[src/rtl/nor_bank_pkg.sv]
// Shared bounds and counter sizing helper for the nor_bank gate array.
package nor_bank_pkg;

    localparam int MAX_CHANNELS = 64;
    localparam int MAX_FAN_IN   = 8;
    localparam int MAX_STAGES   = 8;

    // Bits needed for a counter that must hold the value `limit`.
    function automatic int cnt_w(input int limit);
        return (limit < 1) ? 1 : $clog2(limit + 1);
    endfunction

endpackage

[src/rtl/nor_bank_osc_mon.sv]
// Per-channel toggle counter and sticky oscillation flag, closed by a shared window-wrap strobe.
module nor_bank_osc_mon
    import nor_bank_pkg::*;
#(
    parameter int OSC_LIMIT = 15
) (
    input  logic clk,
    input  logic rst,
    input  logic toggle,
    input  logic wrap,
    input  logic osc_clr,
    output logic osc
);

    localparam int CW = cnt_w(OSC_LIMIT + 1);

    logic [CW-1:0] cnt;
    logic [CW-1:0] cnt_eff;
    logic          det;

    // A toggle landing on the wrap cycle belongs to the window being closed.
    always_comb begin
        cnt_eff = cnt;
        if (toggle && cnt != CW'(OSC_LIMIT + 1))
            cnt_eff = cnt + 1'b1;
        det = wrap && (cnt_eff > CW'(OSC_LIMIT));
    end

    always_ff @(posedge clk) begin
        if (rst) begin
            cnt <= '0;
            osc <= 1'b0;
        end else begin
            cnt <= wrap ? '0 : cnt_eff;
            osc <= det | (osc & ~osc_clr);
        end
    end

endmodule

[src/rtl/nor_bank.sv]
// Bank of FAN_IN-input NOR gates: negedge sample, STAGES posedge delay, settle monitor.
// Oscillation detector built only when NOR_BANK_OSC_DETECT_EN is defined.
module nor_bank
    import nor_bank_pkg::*;
#(
    parameter int                  CHANNELS      = 8,
    parameter int                  FAN_IN        = 3,
    parameter int                  STAGES        = 1,
    parameter logic [CHANNELS-1:0] IV            = '0,
    parameter int                  SETTLE_CYCLES = 4,
    parameter int                  OSC_WINDOW    = 64,
    parameter int                  OSC_LIMIT     = 15
) (
    input  logic                       clk,
    input  logic                       rst,
    input  logic [CHANNELS*FAN_IN-1:0] a,
    input  logic                       osc_clr,
    output logic [CHANNELS-1:0]        y,
    output logic                       settled,
    output logic [CHANNELS-1:0]        osc
);

    localparam int SW = cnt_w(SETTLE_CYCLES);

    logic [CHANNELS-1:0]             nor_v;
    logic [CHANNELS-1:0]             s;
    logic [STAGES-1:0][CHANNELS-1:0] pipe;
    logic [STAGES-1:0][CHANNELS-1:0] pipe_next;
    logic [CHANNELS-1:0]             y_next;
    logic [SW-1:0]                   set_cnt;
    logic [SW-1:0]                   set_cnt_n;

    for (genvar g = 0; g < CHANNELS; g++) begin : g_nor
        assign nor_v[g] = ~|a[g*FAN_IN +: FAN_IN];
    end

    always_ff @(negedge clk) begin
        if (rst) s <= IV;
        else     s <= nor_v;
    end

    always_comb begin
        pipe_next[0] = s;
        for (int j = 1; j < STAGES; j++)
            pipe_next[j] = pipe[j-1];
        if (rst)
            pipe_next = {STAGES{IV}};
    end

    always_ff @(posedge clk) begin
        pipe <= pipe_next;
    end

    assign y      = pipe[STAGES-1];
    assign y_next = pipe_next[STAGES-1];

    always_comb begin
        set_cnt_n = set_cnt;
        if (y_next != y)
            set_cnt_n = '0;
        else if (set_cnt != SW'(SETTLE_CYCLES))
            set_cnt_n = set_cnt + 1'b1;
    end

    always_ff @(posedge clk) begin
        if (rst) begin
            set_cnt <= '0;
            settled <= 1'b0;
        end else begin
            set_cnt <= set_cnt_n;
            settled <= (set_cnt_n == SW'(SETTLE_CYCLES));
        end
    end

`ifdef NOR_BANK_OSC_DETECT_EN
    localparam int WW = cnt_w(OSC_WINDOW - 1);

    logic [WW-1:0]       win;
    logic                wrap;
    logic [CHANNELS-1:0] tgl;

    assign wrap = (win == WW'(OSC_WINDOW - 1));
    assign tgl  = y_next ^ y;

    always_ff @(posedge clk) begin
        if (rst)       win <= '0;
        else if (wrap) win <= '0;
        else           win <= win + 1'b1;
    end

    for (genvar g = 0; g < CHANNELS; g++) begin : g_mon
        nor_bank_osc_mon #(
            .OSC_LIMIT (OSC_LIMIT)
        ) u_mon (
            .clk     (clk),
            .rst     (rst),
            .toggle  (tgl[g]),
            .wrap    (wrap),
            .osc_clr (osc_clr),
            .osc     (osc[g])
        );
    end
`else
    logic unused_osc_clr;
    assign unused_osc_clr = osc_clr;
    assign osc            = '0;
`endif

endmodule

[config.mk]
export PLATFORM = ihp-sg13g2
export DESIGN_NAME = nor_bank
export DESIGN_NICKNAME = d
export VERILOG_FILES = /design/src/rtl/nor_bank_pkg.sv /design/src/rtl/nor_bank_osc_mon.sv /design/src/rtl/nor_bank.sv
export SDC_FILE = /design/constraint.sdc
export NUM_CORES = 1
export LEC_CHECK = 0
export ABC_AREA = 1
export ABC_CLOCK_PERIOD_IN_PS = 1500
export BUFFER_PORTS_ARGS = -buffer_cell sg13g2_buf_2
export CAP_MARGIN = 10
export CORE_AREA = 20 20 83 86
export CTS_CLUSTER_SIZE = 7
export DETAILED_ROUTE_END_ITERATION = 12
export DIE_AREA = 0 0 103 106
export PLACE_DENSITY = 0.8
export SYNTH_ARGS = -nofsm -noshare
export SYNTH_HDL_FRONTEND = slang
export SYNTH_SLANG_ARGS = --single-unit
[constraint.sdc]
create_clock -name clk -period 1.5 [get_ports clk]
set_clock_uncertainty 0.2 [all_clocks]
set_input_delay 0.3 -clock clk [delete_from_list [all_inputs] [get_ports clk]]
set_output_delay 0.3 -clock clk [all_outputs]
set_load 0.1 [all_outputs]
==> results of run 1 <==
## final timing paths
| path | from | endpoint | slack (ns) | depth (start not counted) |
|---|---|---|---|---|
| min reg2reg | set_cnt[0]$_SDFF_PP0_ | set_cnt[0]$_SDFF_PP0_ | 0.16 | 3 |
| max | s[6]$_SDFF_NP0_ | set_cnt[0]$_SDFF_PP0_ | -0.29 | 6 |
| min | set_cnt[0]$_SDFF_PP0_ | set_cnt[0]$_SDFF_PP0_ | 0.16 | 3 |
| max reg2reg | s[6]$_SDFF_NP0_ | set_cnt[0]$_SDFF_PP0_ | -0.29 | 6 |
## flip-flops by register name, indices dropped and copies added, names as in the netlist
signal and count:
set_cnt 3, y 8, settled 1, s 8
## logic make-up (layout without fill, tap and decap cells)
group                     after synthesis  count (layout)
AOI/OAI and AO/OA                       7               7
xor gates and xnor gates                5               5
buffers and inverters                  30              80
DFF                                    20              20
other                                   2              28
and+or+nand+nor                        52              52
## critical path: cells and delay by family, from the launching register on
family / cells / cell delay, ns
buf+inv: 1 / 0.03
flops: 1 / 0.20
simple gates: 4 / 0.37
compound gates: 1 / 0.08
## layout by cell type, fill, tap and decap left out, types with 3 or more instances in the layout
cell type / instances
dfrbpq_2: 3
buf_2: 39
nand2_1: 14
nor2_1: 5
nand3_1: 6
tiehi: 20
xor2_1: 3
tielo: 8
inv_1: 24
nand2_2: 11
o21ai_1: 3
buf_1: 11
nor4_2: 8
a21oi_1: 4
dfrbpq_1: 17
nor2_2: 3
## area by class of cell
| type | count | area [sq um] |
|---|---|---|
| Tie cell | 28 | 203.2 |
| Inverter | 19 | 116.1 |
| Sequential cell | 20 | 985.2 |
| Clock inverter | 8 | 43.55 |
| Clock buffer | 7 | 59.88 |
| Fill cell | 190 | 1228 |
| Timing Repair Buffer | 46 | 426.4 |
| Multi-Input combinational cell | 64 | 711.2 |
## repair_timing
action | 4_1_cts | 5_1_grt
pin swaps | 3 | 6
setup endpoints to repair | 4 | 4
cloned | 0 | 0
resized for setup | 3 | 13
## stage by stage
step | cell area, sq um | setup slack (ns)
after floorplan | 2117 | -0.1611
after global placement | 2395 | -0.2001
after detailed placement | 2395 | -0.2716
after CTS | 2498 | -0.2874
after global routing | 2546 | -0.3798
final | 2546 | -0.2941
## per-layer routing
layer | vias to the layer above | track usage (%) | part of all wire (%)
Metal1 | 492 | - | -
Metal2 | 334 | 13.20 | 57
Metal3 | 14 | 7.077 | 40
Metal4 | 0 | 0.1839 | 3.0
Metal5 | - | 0 | 0
## power breakdown
group | internal [mW] | total (mW) | switching (mW)
clock network | 0.0976 | 0.239 | 0.141
logic | 0.0444 | 0.140 | 0.0957
registers | 0.739 | 0.746 | 0.00695
==> out/qor.yml, run 1 <==
status: "complete, but fails checks"
failed_checks: "negative setup slack"
dr.pass1.iters: 4
path_clk_slew_ns: 0.05
htree_num_levels: 2
finalSetupViolCount: 4
cts_root_buf: "buf_2"
drv_fanout: 0
dp_cells: 178
hold_viol: 0
overflow: 0
synth-xor-area-share_pct: 4.016
wl_metal4_microns: 107
worstPathCellList: "inv_4 > o21ai_1 > nand2_1 > nor2_2 > nand3_1 > nor3_1"
worstPathRequired_ns: 1.36
synth_simple_gate_area_share_pct: 24.60
io_buffers: 34
wl_microns: 3588
die_w_microns: 103
tns_ns: -1.122
cap_violations: 0
initial_core_util_pct: 47.88
synth_top_area_share_pct: 54.22
antennaDiodeCount: 0
cts_tree: "built"
dieArea_sq_um: 10920
vias_per_cell: 4.375
crit_path_end_kind: "flip-flop"
arrival_ns: 1.66
cp_slowest_cell: "dfrbpq_2"
grt_pass1_wl_microns: 5601
grt_util_all_layers_pct: 4.874
rsz0062_at_grt: "true"
slew_viol_final: 0
clk_path_buf_depth: 2
core_sq_um: 3774
cp-start-kind: "flip-flop"
ys_warn_count: 1
crit_fanout: 3
ys_types: 20
tightest_slew_ns: 0.2191
vias: 840
wl_metal3_microns: 1437
die_y_microns: 106
post-synth-top-count-cell: "nand2_1"
power_density_nw_per_um2: 441.9
instances_no_fill: 192
dpl.hpwl_microns: 2977
fin_ws_ns: -0.2941
gp_congestion: 0.5635
slowest_delay_ns: 0.20
grt_max_degree: 9
antenna_found_initial: 0
drc: 0
syn_area_per_cell_sq_um: 15.58
synth_common_cells: "21 x nand2_1, 20 x dfrbpq_1, 19 x inv_1"
synth.area.top_cells: "dfrbpq_1 54%, nand2_1 8.4%, inv_1 5.7%"
holdWs_ns: 0.1635
final_nets: 219
min_path_type: "flip-flop to flip-flop"
rows: 16
synthCells: 116
ys_ff_latch: 20
synth_comb_area_leader: "simple AND/OR/NAND/NOR gates"
ir_drop_mv: 3.769
yosysSeqAreaShare_pct: 54.22
synthMuxAreaShare_pct: 0
cts-buffers-inserted: 5
yosys.area.top_type: "dfrbpq_1"
postCtsSetupBuffers: 0
synth_compound_gate_area_share_pct: 3.514
syn-cell-area_sq_um: 1807
slew-limit-headroom_pct: 91.26
clock_sinks: 20
total_power_mw: 1.125
clk_latency_ns: 0.23
fin_util_pct: 67.45
taps: 0
hold_buffers: 0
area_delta_synth_final_pct: 40.86
synth_flop_cell: "dfrbpq_1"
grt_pass1_vias: 903
ioPinCount: 44
routedWlPerCell_microns: 18.69
drive_gt1_share_pct: 37.50
p_leak_nw: 89.48
final_antenna_net_count: 0
crit_type: "flip-flop to flip-flop"
wl_metal2_microns: 2043
drt_iter0_markers: 69
No activity file was read; power rests on OpenSTA's default activity.
==> inputs of run 2 (changes only) <==
--- a/config.mk
+++ b/config.mk
@@ -9,11 +9,11 @@
 export ABC_CLOCK_PERIOD_IN_PS = 1500
 export BUFFER_PORTS_ARGS = -buffer_cell sg13g2_buf_2
 export CAP_MARGIN = 10
-export CORE_AREA = 20 20 83 86
+export CORE_MARGIN = 20
+export CORE_UTILIZATION = 45
 export CTS_CLUSTER_SIZE = 7
 export DETAILED_ROUTE_END_ITERATION = 12
-export DIE_AREA = 0 0 103 106
-export PLACE_DENSITY = 0.8
+export PLACE_DENSITY = 0.78
 export SYNTH_ARGS = -nofsm -noshare
 export SYNTH_HDL_FRONTEND = slang
 export SYNTH_SLANG_ARGS = --single-unit
==> run 2 against run 1 <==
- the run still ends with negative setup slack unresolved
- power grew 0.15%
- die area shrank 2.1%
- non-clock buffer count grew 2
- setup slack gained 0.026 ns
- clock power grew 2%
- sequential power is essentially flat
- sequential share of layout area grew 0.12 points
- first-iteration DRC count shrank 29%
- clock-buffer cell count is the same
- combinational power is essentially flat
- critical endpoint unchanged
- largest cell class unchanged
==> out/qor.yml, run 2 (synthesis results as in run 1) <==
finalSetupViolCount: 4  # unchanged
initial_core_util_pct: 47.52  # -0.37 points
grt_pass1_vias: 880  # -2.5%
dr.pass1.iters: 4  # unchanged
failed_checks: "negative setup slack"
cts_tree: "built"
slew-limit-headroom_pct: 91.28  # about the same
tns_ns: -1.040  # +0.08197 ns
vias: 869  # +3.5%
dieArea_sq_um: 10690  # -2.1%
grt_pass1_wl_microns: 5724  # +2.2%
dpl.hpwl_microns: 3000  # +0.79%
final_antenna_net_count: 0  # unchanged
ioPinCount: 44  # unchanged
final_nets: 221  # +0.91%
final_common_cell: "buf_2"
drive_gt1_share_pct: 34.02  # -3.5 points
path_clk_slew_ns: 0.05  # about the same
area_delta_synth_final_pct: 40.16
gp_congestion: 0.5421  # -3.8%
routedWlPerCell_microns: 18.57  # -0.64%
worstPathRequired_ns: 1.36  # about the same
fin_area_sq_um: 2533  # -0.50%
hold_viol: 0  # unchanged
arrival_ns: 1.62  # -0.04 ns
antenna_found_initial: 0  # unchanged
ir_drop_mv: 3.558  # -5.6%
crit_type: "flip-flop to flip-flop"
path_buf_inv: 1  # unchanged
clk_path_buf_depth: 2  # unchanged
slew_viol_final: 0  # unchanged
grt_util_all_layers_pct: 5.110  # +0.24 points
drc: 0  # unchanged
most-common-layout-cells: "40 x buf_2, 23 x inv_1, 20 x tiehi"
timing.critical_path.mode_cell: "nand2_1"
wl_metal3_microns: 1313  # -8.6%
antennaDiodeCount: 0  # unchanged
die_w_microns: 103.4  # +0.36%
dp_slack_ns: -0.2581  # +0.01356 ns
tightest_slew_ns: 0.2186  # -0.0005105 ns
cp_top_family: "simple AND/OR/NAND/NOR gates"
htree_num_levels: 2  # unchanged
power_density_nw_per_um2: 444.8  # +0.65%
place_area_sq_um: 2402  # +0.30%
seq_area_sq_um: 983.4  # -0.18%
drt_iter0_markers: 49  # -29%
taps: 0  # unchanged
clk_latency_ns: 0.24  # about the same
cts_root_buf: "buf_2"
wl_metal2_microns: 2198  # +7.6%
crit_fanout: 3  # unchanged
rsz0062_at_grt: "true"
cp_slowest_cell: "dfrbpq_2"
fill_cells: 201  # +5.8%
worstPathCellList: "nand2_2 > inv_2 > nand2_1 > nand2_1 > nor2_1 > nand3_1 > nor3_1"
rows: 16  # unchanged
wl_microns: 3602  # +0.39%
cap_violations: 0  # unchanged
crit_path_end_kind: "flip-flop"
min_path_type: "flip-flop to flip-flop"
drv_fanout: 0  # unchanged
io_buffers: 34  # unchanged
cts-buffers-inserted: 5  # unchanged
hold_buffers: 0  # unchanged
core_sq_um: 3803  # +0.77%
p_leak_nw: 90.57  # +1.2%
fin_ws_ns: -0.2681  # +0.02598 ns
grt_max_degree: 8  # -1
status: "complete, but fails checks"
vias_per_cell: 4.479  # +2.4%
multiInputGateArea_sq_um: 682.2  # -4.1%
cp-start-kind: "flip-flop"
clock_sinks: 20  # unchanged
die_y_microns: 103.4  # -2.5%
wl_metal4_microns: 90  # -16%
slowest_delay_ns: 0.20  # about the same
overflow: 0  # unchanged
-- run 2: per-stage QoR --
step                      util (%)  power, mW  cells  hold WS (ns)
after floorplan                  -     0.8833    142        0.1207
after global placement       63.17     0.9092    179        0.1371
after detailed placement     63.17     0.9133    179        0.1600
after CTS                    66.41      1.129    194        0.1713
after global routing         66.60      1.174    194        0.2023
final                        66.60      1.127    194        0.1786
-- run 2: final cells by class --
type / count / share of cell area (%)
inverters: 19 / 4.656
repair buffers: 48 / 17.48
clock inverters: 8 / 1.719
tie cells: 28 / 8.023
flip-flops and latches: 20 / 38.83
clock buffers: 7 / 2.364
multi-input cells: 64 / 26.93
-- run 2: worst register-to-register path: stages, from the launching register on --
cell and delay, ns:
dfrbpq_2 0.20, nand2_2 0.04, inv_2 0.03, nand2_1 0.04, nand2_1 0.05, nor2_1 0.06
nand3_1 0.11, nor3_1 0.10
-- run 2: worst paths after layout --
check | start | end | slack (ns) | depth (start not counted)
worst max-delay path | s[7]$_SDFF_NP0_ | set_cnt[0]$_SDFF_PP0_ | -0.27 | 7
worst min-delay path | set_cnt[0]$_SDFF_PP0_ | set_cnt[0]$_SDFF_PP0_ | 0.18 | 3
worst max register to register | s[7]$_SDFF_NP0_ | set_cnt[0]$_SDFF_PP0_ | -0.27 | 7
worst min register to register | set_cnt[0]$_SDFF_PP0_ | set_cnt[0]$_SDFF_PP0_ | 0.18 | 3
-- run 2: metal layers --
| metal | up-vias | track usage [%] | share of wire [%] |
|---|---|---|---|
| Metal1 | 495 | - | - |
| Metal2 | 355 | 14.43 | 61 |
| Metal3 | 19 | 7.024 | 36 |
| Metal4 | 0 | 0 | 2.5 |
| Metal5 | - | 0 | 0 |
-- run 2: repair_timing --
item / in CTS / in global routing
setup buffers: 1 / 0
setup endpoints to repair: 4 / 5
gates resized for setup: 7 / 3
pin swaps: 5 / 5
-- run 2: report_power, final --
part / internal [mW] / switching (mW) / total [mW]
combinational: 0.0435 / 0.0938 / 0.137
sequential: 0.738 / 0.00698 / 0.745
clock: 0.0978 / 0.146 / 0.244
==> inputs of run 3 (changes only) <==
--- a/config.mk
+++ b/config.mk
@@ -6,7 +6,7 @@
 export NUM_CORES = 1
 export LEC_CHECK = 0
 export ABC_AREA = 1
-export ABC_CLOCK_PERIOD_IN_PS = 1500
+export ABC_CLOCK_PERIOD_IN_PS = 2000
 export BUFFER_PORTS_ARGS = -buffer_cell sg13g2_buf_2
 export CAP_MARGIN = 10
 export CORE_MARGIN = 20
@@ -14,6 +14,7 @@
 export CTS_CLUSTER_SIZE = 7
 export DETAILED_ROUTE_END_ITERATION = 12
 export PLACE_DENSITY = 0.78
+export RECOVER_POWER = 50
 export SYNTH_ARGS = -nofsm -noshare
 export SYNTH_HDL_FRONTEND = slang
 export SYNTH_SLANG_ARGS = --single-unit
==> constraint.sdc (replaced) <==
create_clock -name clk -period 2 [get_ports clk]
set_clock_uncertainty 0.2 [all_clocks]
set_input_delay 0.4 -clock clk [delete_from_list [all_inputs] [get_ports clk]]
set_output_delay 0.4 -clock clk [all_outputs]
set_load 0.1 [all_outputs]
==> run 3 against run 2 <==
- the flow still finishes with violations (negative setup slack)
- worst hold slack worse by 0.0090 ns
- routed wire length is 8.4% lower
- sequential power is 25% lower
- sequential share of layout area is 2.4 points higher
- power is 26% lower
- first-iteration DRC count is 6.1% higher
- combinational power is 30% lower
- non-clock buffer count is 6 lower
- final cell count is 3.1% lower
- setup slack better by 0.24 ns
- core utilization is 3.8 points lower
- global-route usage is 0.38 points lower
- critical endpoint is now set_cnt[1]$_SDFF_PP0_
- largest power group unchanged
==> out/qor.yml, run 3 (synthesis results as in run 1) <==
fin_area_sq_um: 2388  # -5.7%
crit_fanout: 3  # unchanged
clk_latency_ns: 0.22  # -0.02 ns
grt_max_degree: 9  # +1
clock_sinks: 20  # unchanged
dieArea_sq_um: 10690  # unchanged
fill_cells: 213  # +6.0%
hold_buffers: 0  # unchanged
rows: 16  # unchanged
final_antenna_net_count: 0  # unchanged
cts_tree: "built"
tightest_slew_ns: 0.4299  # +0.2113 ns
wl_metal3_microns: 1371  # +4.4%
clk_path_buf_depth: 2  # unchanged
cp_slowest_cell: "dfrbpq_2"
dp_cells: 170  # -5.0%
grt_pass1_wl_microns: 5292  # -7.5%
path_buf_inv: 1  # unchanged
p_leak_nw: 96.22  # +6.2%
slew-limit-headroom_pct: 82.86  # -8.4 points
antennaDiodeCount: 0  # unchanged
place_area_sq_um: 2239  # -6.8%
taps: 0  # unchanged
seq_area_sq_um: 985.2  # +0.18%
vias: 829  # -4.6%
wl_metal4_microns: 88  # -2.2%
slew_viol_final: 0  # unchanged
die_w_microns: 103.4  # unchanged
drt_iter0_markers: 52  # +6.1%
rsz0062_at_grt: "true"
antenna_found_initial: 0  # unchanged
grt_util_all_layers_pct: 4.728  # -0.38 points
core_sq_um: 3803  # unchanged
wl_microns: 3301  # -8.4%
total_power_mw: 0.8302  # -26%
cts_root_buf: "buf_2"
wl_metal2_microns: 1842  # -16%
final_nets: 215  # -2.7%
htree_num_levels: 2  # unchanged
multiInputGateArea_sq_um: 606.0  # -11%
gp_congestion: 0.6166  # +14%
instances_no_fill: 188  # -3.1%
io_buffers: 34  # unchanged
final_common_cell: "buf_2"
arrival_ns: 1.89  # +0.27 ns
path_clk_slew_ns: 0.06  # about the same
failed_checks: "negative setup slack"
die_y_microns: 103.4  # unchanged
cp_top_family: "simple AND/OR/NAND/NOR gates"
tns_ns: -0.04397  # +0.9958 ns
ir_drop_mv: 3.534  # -0.67%
worstPathRequired_ns: 1.86  # +0.50 ns
min_path_type: "flip-flop to flip-flop"
power_density_nw_per_um2: 347.7  # -22%
dr.pass1.iters: 4  # unchanged
grt_pass1_vias: 868  # -1.4%
vias_per_cell: 4.410  # -1.6%
hold_viol: 0  # unchanged
finalSetupViolCount: 2  # -2
cts-buffers-inserted: 5  # unchanged
crit_path_end_kind: "flip-flop"
overflow: 0  # unchanged
area_delta_synth_final_pct: 32.13
dpl.hpwl_microns: 2790  # -7.0%
initial_core_util_pct: 47.52  # unchanged
drc: 0  # unchanged
worstPathCellList: "inv_4 > o21ai_1 > nand2_1 > nor2_2 > nand3_1 > nor3_1"
status: "complete, but fails checks"
crit_type: "flip-flop to flip-flop"
fin_util_pct: 62.79  # -3.8 points
fin_ws_ns: -0.02708  # +0.2410 ns
ioPinCount: 44  # unchanged
drive_gt1_share_pct: 26.60  # -7.4 points
cp-start-kind: "flip-flop"
routedWlPerCell_microns: 17.56  # -5.4%
slowest_delay_ns: 0.20  # about the same
cap_violations: 0  # unchanged
most-common-layout-cells: "30 x buf_2, 24 x inv_1, 20 x tiehi"
drv_fanout: 0  # unchanged
==> run 3: cell type report <==
| cell class | count | share of cell area, % |
|---|---|---|
| Sequential cell | 20 | 41.26 |
| Multi-Input combinational cell | 64 | 25.38 |
| Timing Repair Buffer | 42 | 15.65 |
| Tie cell | 28 | 8.511 |
| Inverter | 19 | 4.863 |
| Clock buffer | 7 | 2.508 |
| Clock inverter | 8 | 1.824 |
==> run 3: layer usage <==
metal,GRT usage (%),part of all wire (%)
Metal5,0,0
Metal4,0,2.7
Metal3,7.194,42
Metal2,12.41,56
==> run 3: timing repair <==
item	in CTS	in global routing
endpoints found under the hold margin	0	0
pin swaps	4	10
setup buffers	2	2
gates resized for setup	4	9
cloned	0	0
endpoints found under the setup margin	4	4
==> run 3: final timing paths <==
kind	from	to	slack, ns	depth (start not counted)
setup / recovery	s[6]$_SDFF_NP0_	set_cnt[1]$_SDFF_PP0_	-0.03	6
hold / removal	set_cnt[0]$_SDFF_PP0_	set_cnt[0]$_SDFF_PP0_	0.17	3
setup reg to reg	s[6]$_SDFF_NP0_	set_cnt[1]$_SDFF_PP0_	-0.03	6
hold reg to reg	set_cnt[0]$_SDFF_PP0_	set_cnt[0]$_SDFF_PP0_	0.17	3
==> run 3: per-stage QoR <==
stage | hold WS, ns | worst slack (ns)
global route | 0.1992 | -0.1153
global placement | 0.1370 | -0.02462
floorplan | 0.1207 | 0.06140
finish | 0.1696 | -0.02708
CTS | 0.1772 | -0.01071
detailed placement | 0.1599 | -0.05376
==> run 3: worst register-to-register path, stage by stage (launching register included) <==
cell	delay, ns
dfrbpq_2	0.20
inv_4	0.03
o21ai_1	0.09
nand2_1	0.08
nor2_2	0.05
nand3_1	0.10
nor3_1	0.12
==> run 3: report_power, final <==
part / internal (mW) / total [mW] / switching, mW
Clock: 0.0732 / 0.175 / 0.101
Sequential: 0.554 / 0.559 / 0.00498
Combinational: 0.0299 / 0.0963 / 0.0664
Total: 0.657 / 0.830 / 0.173
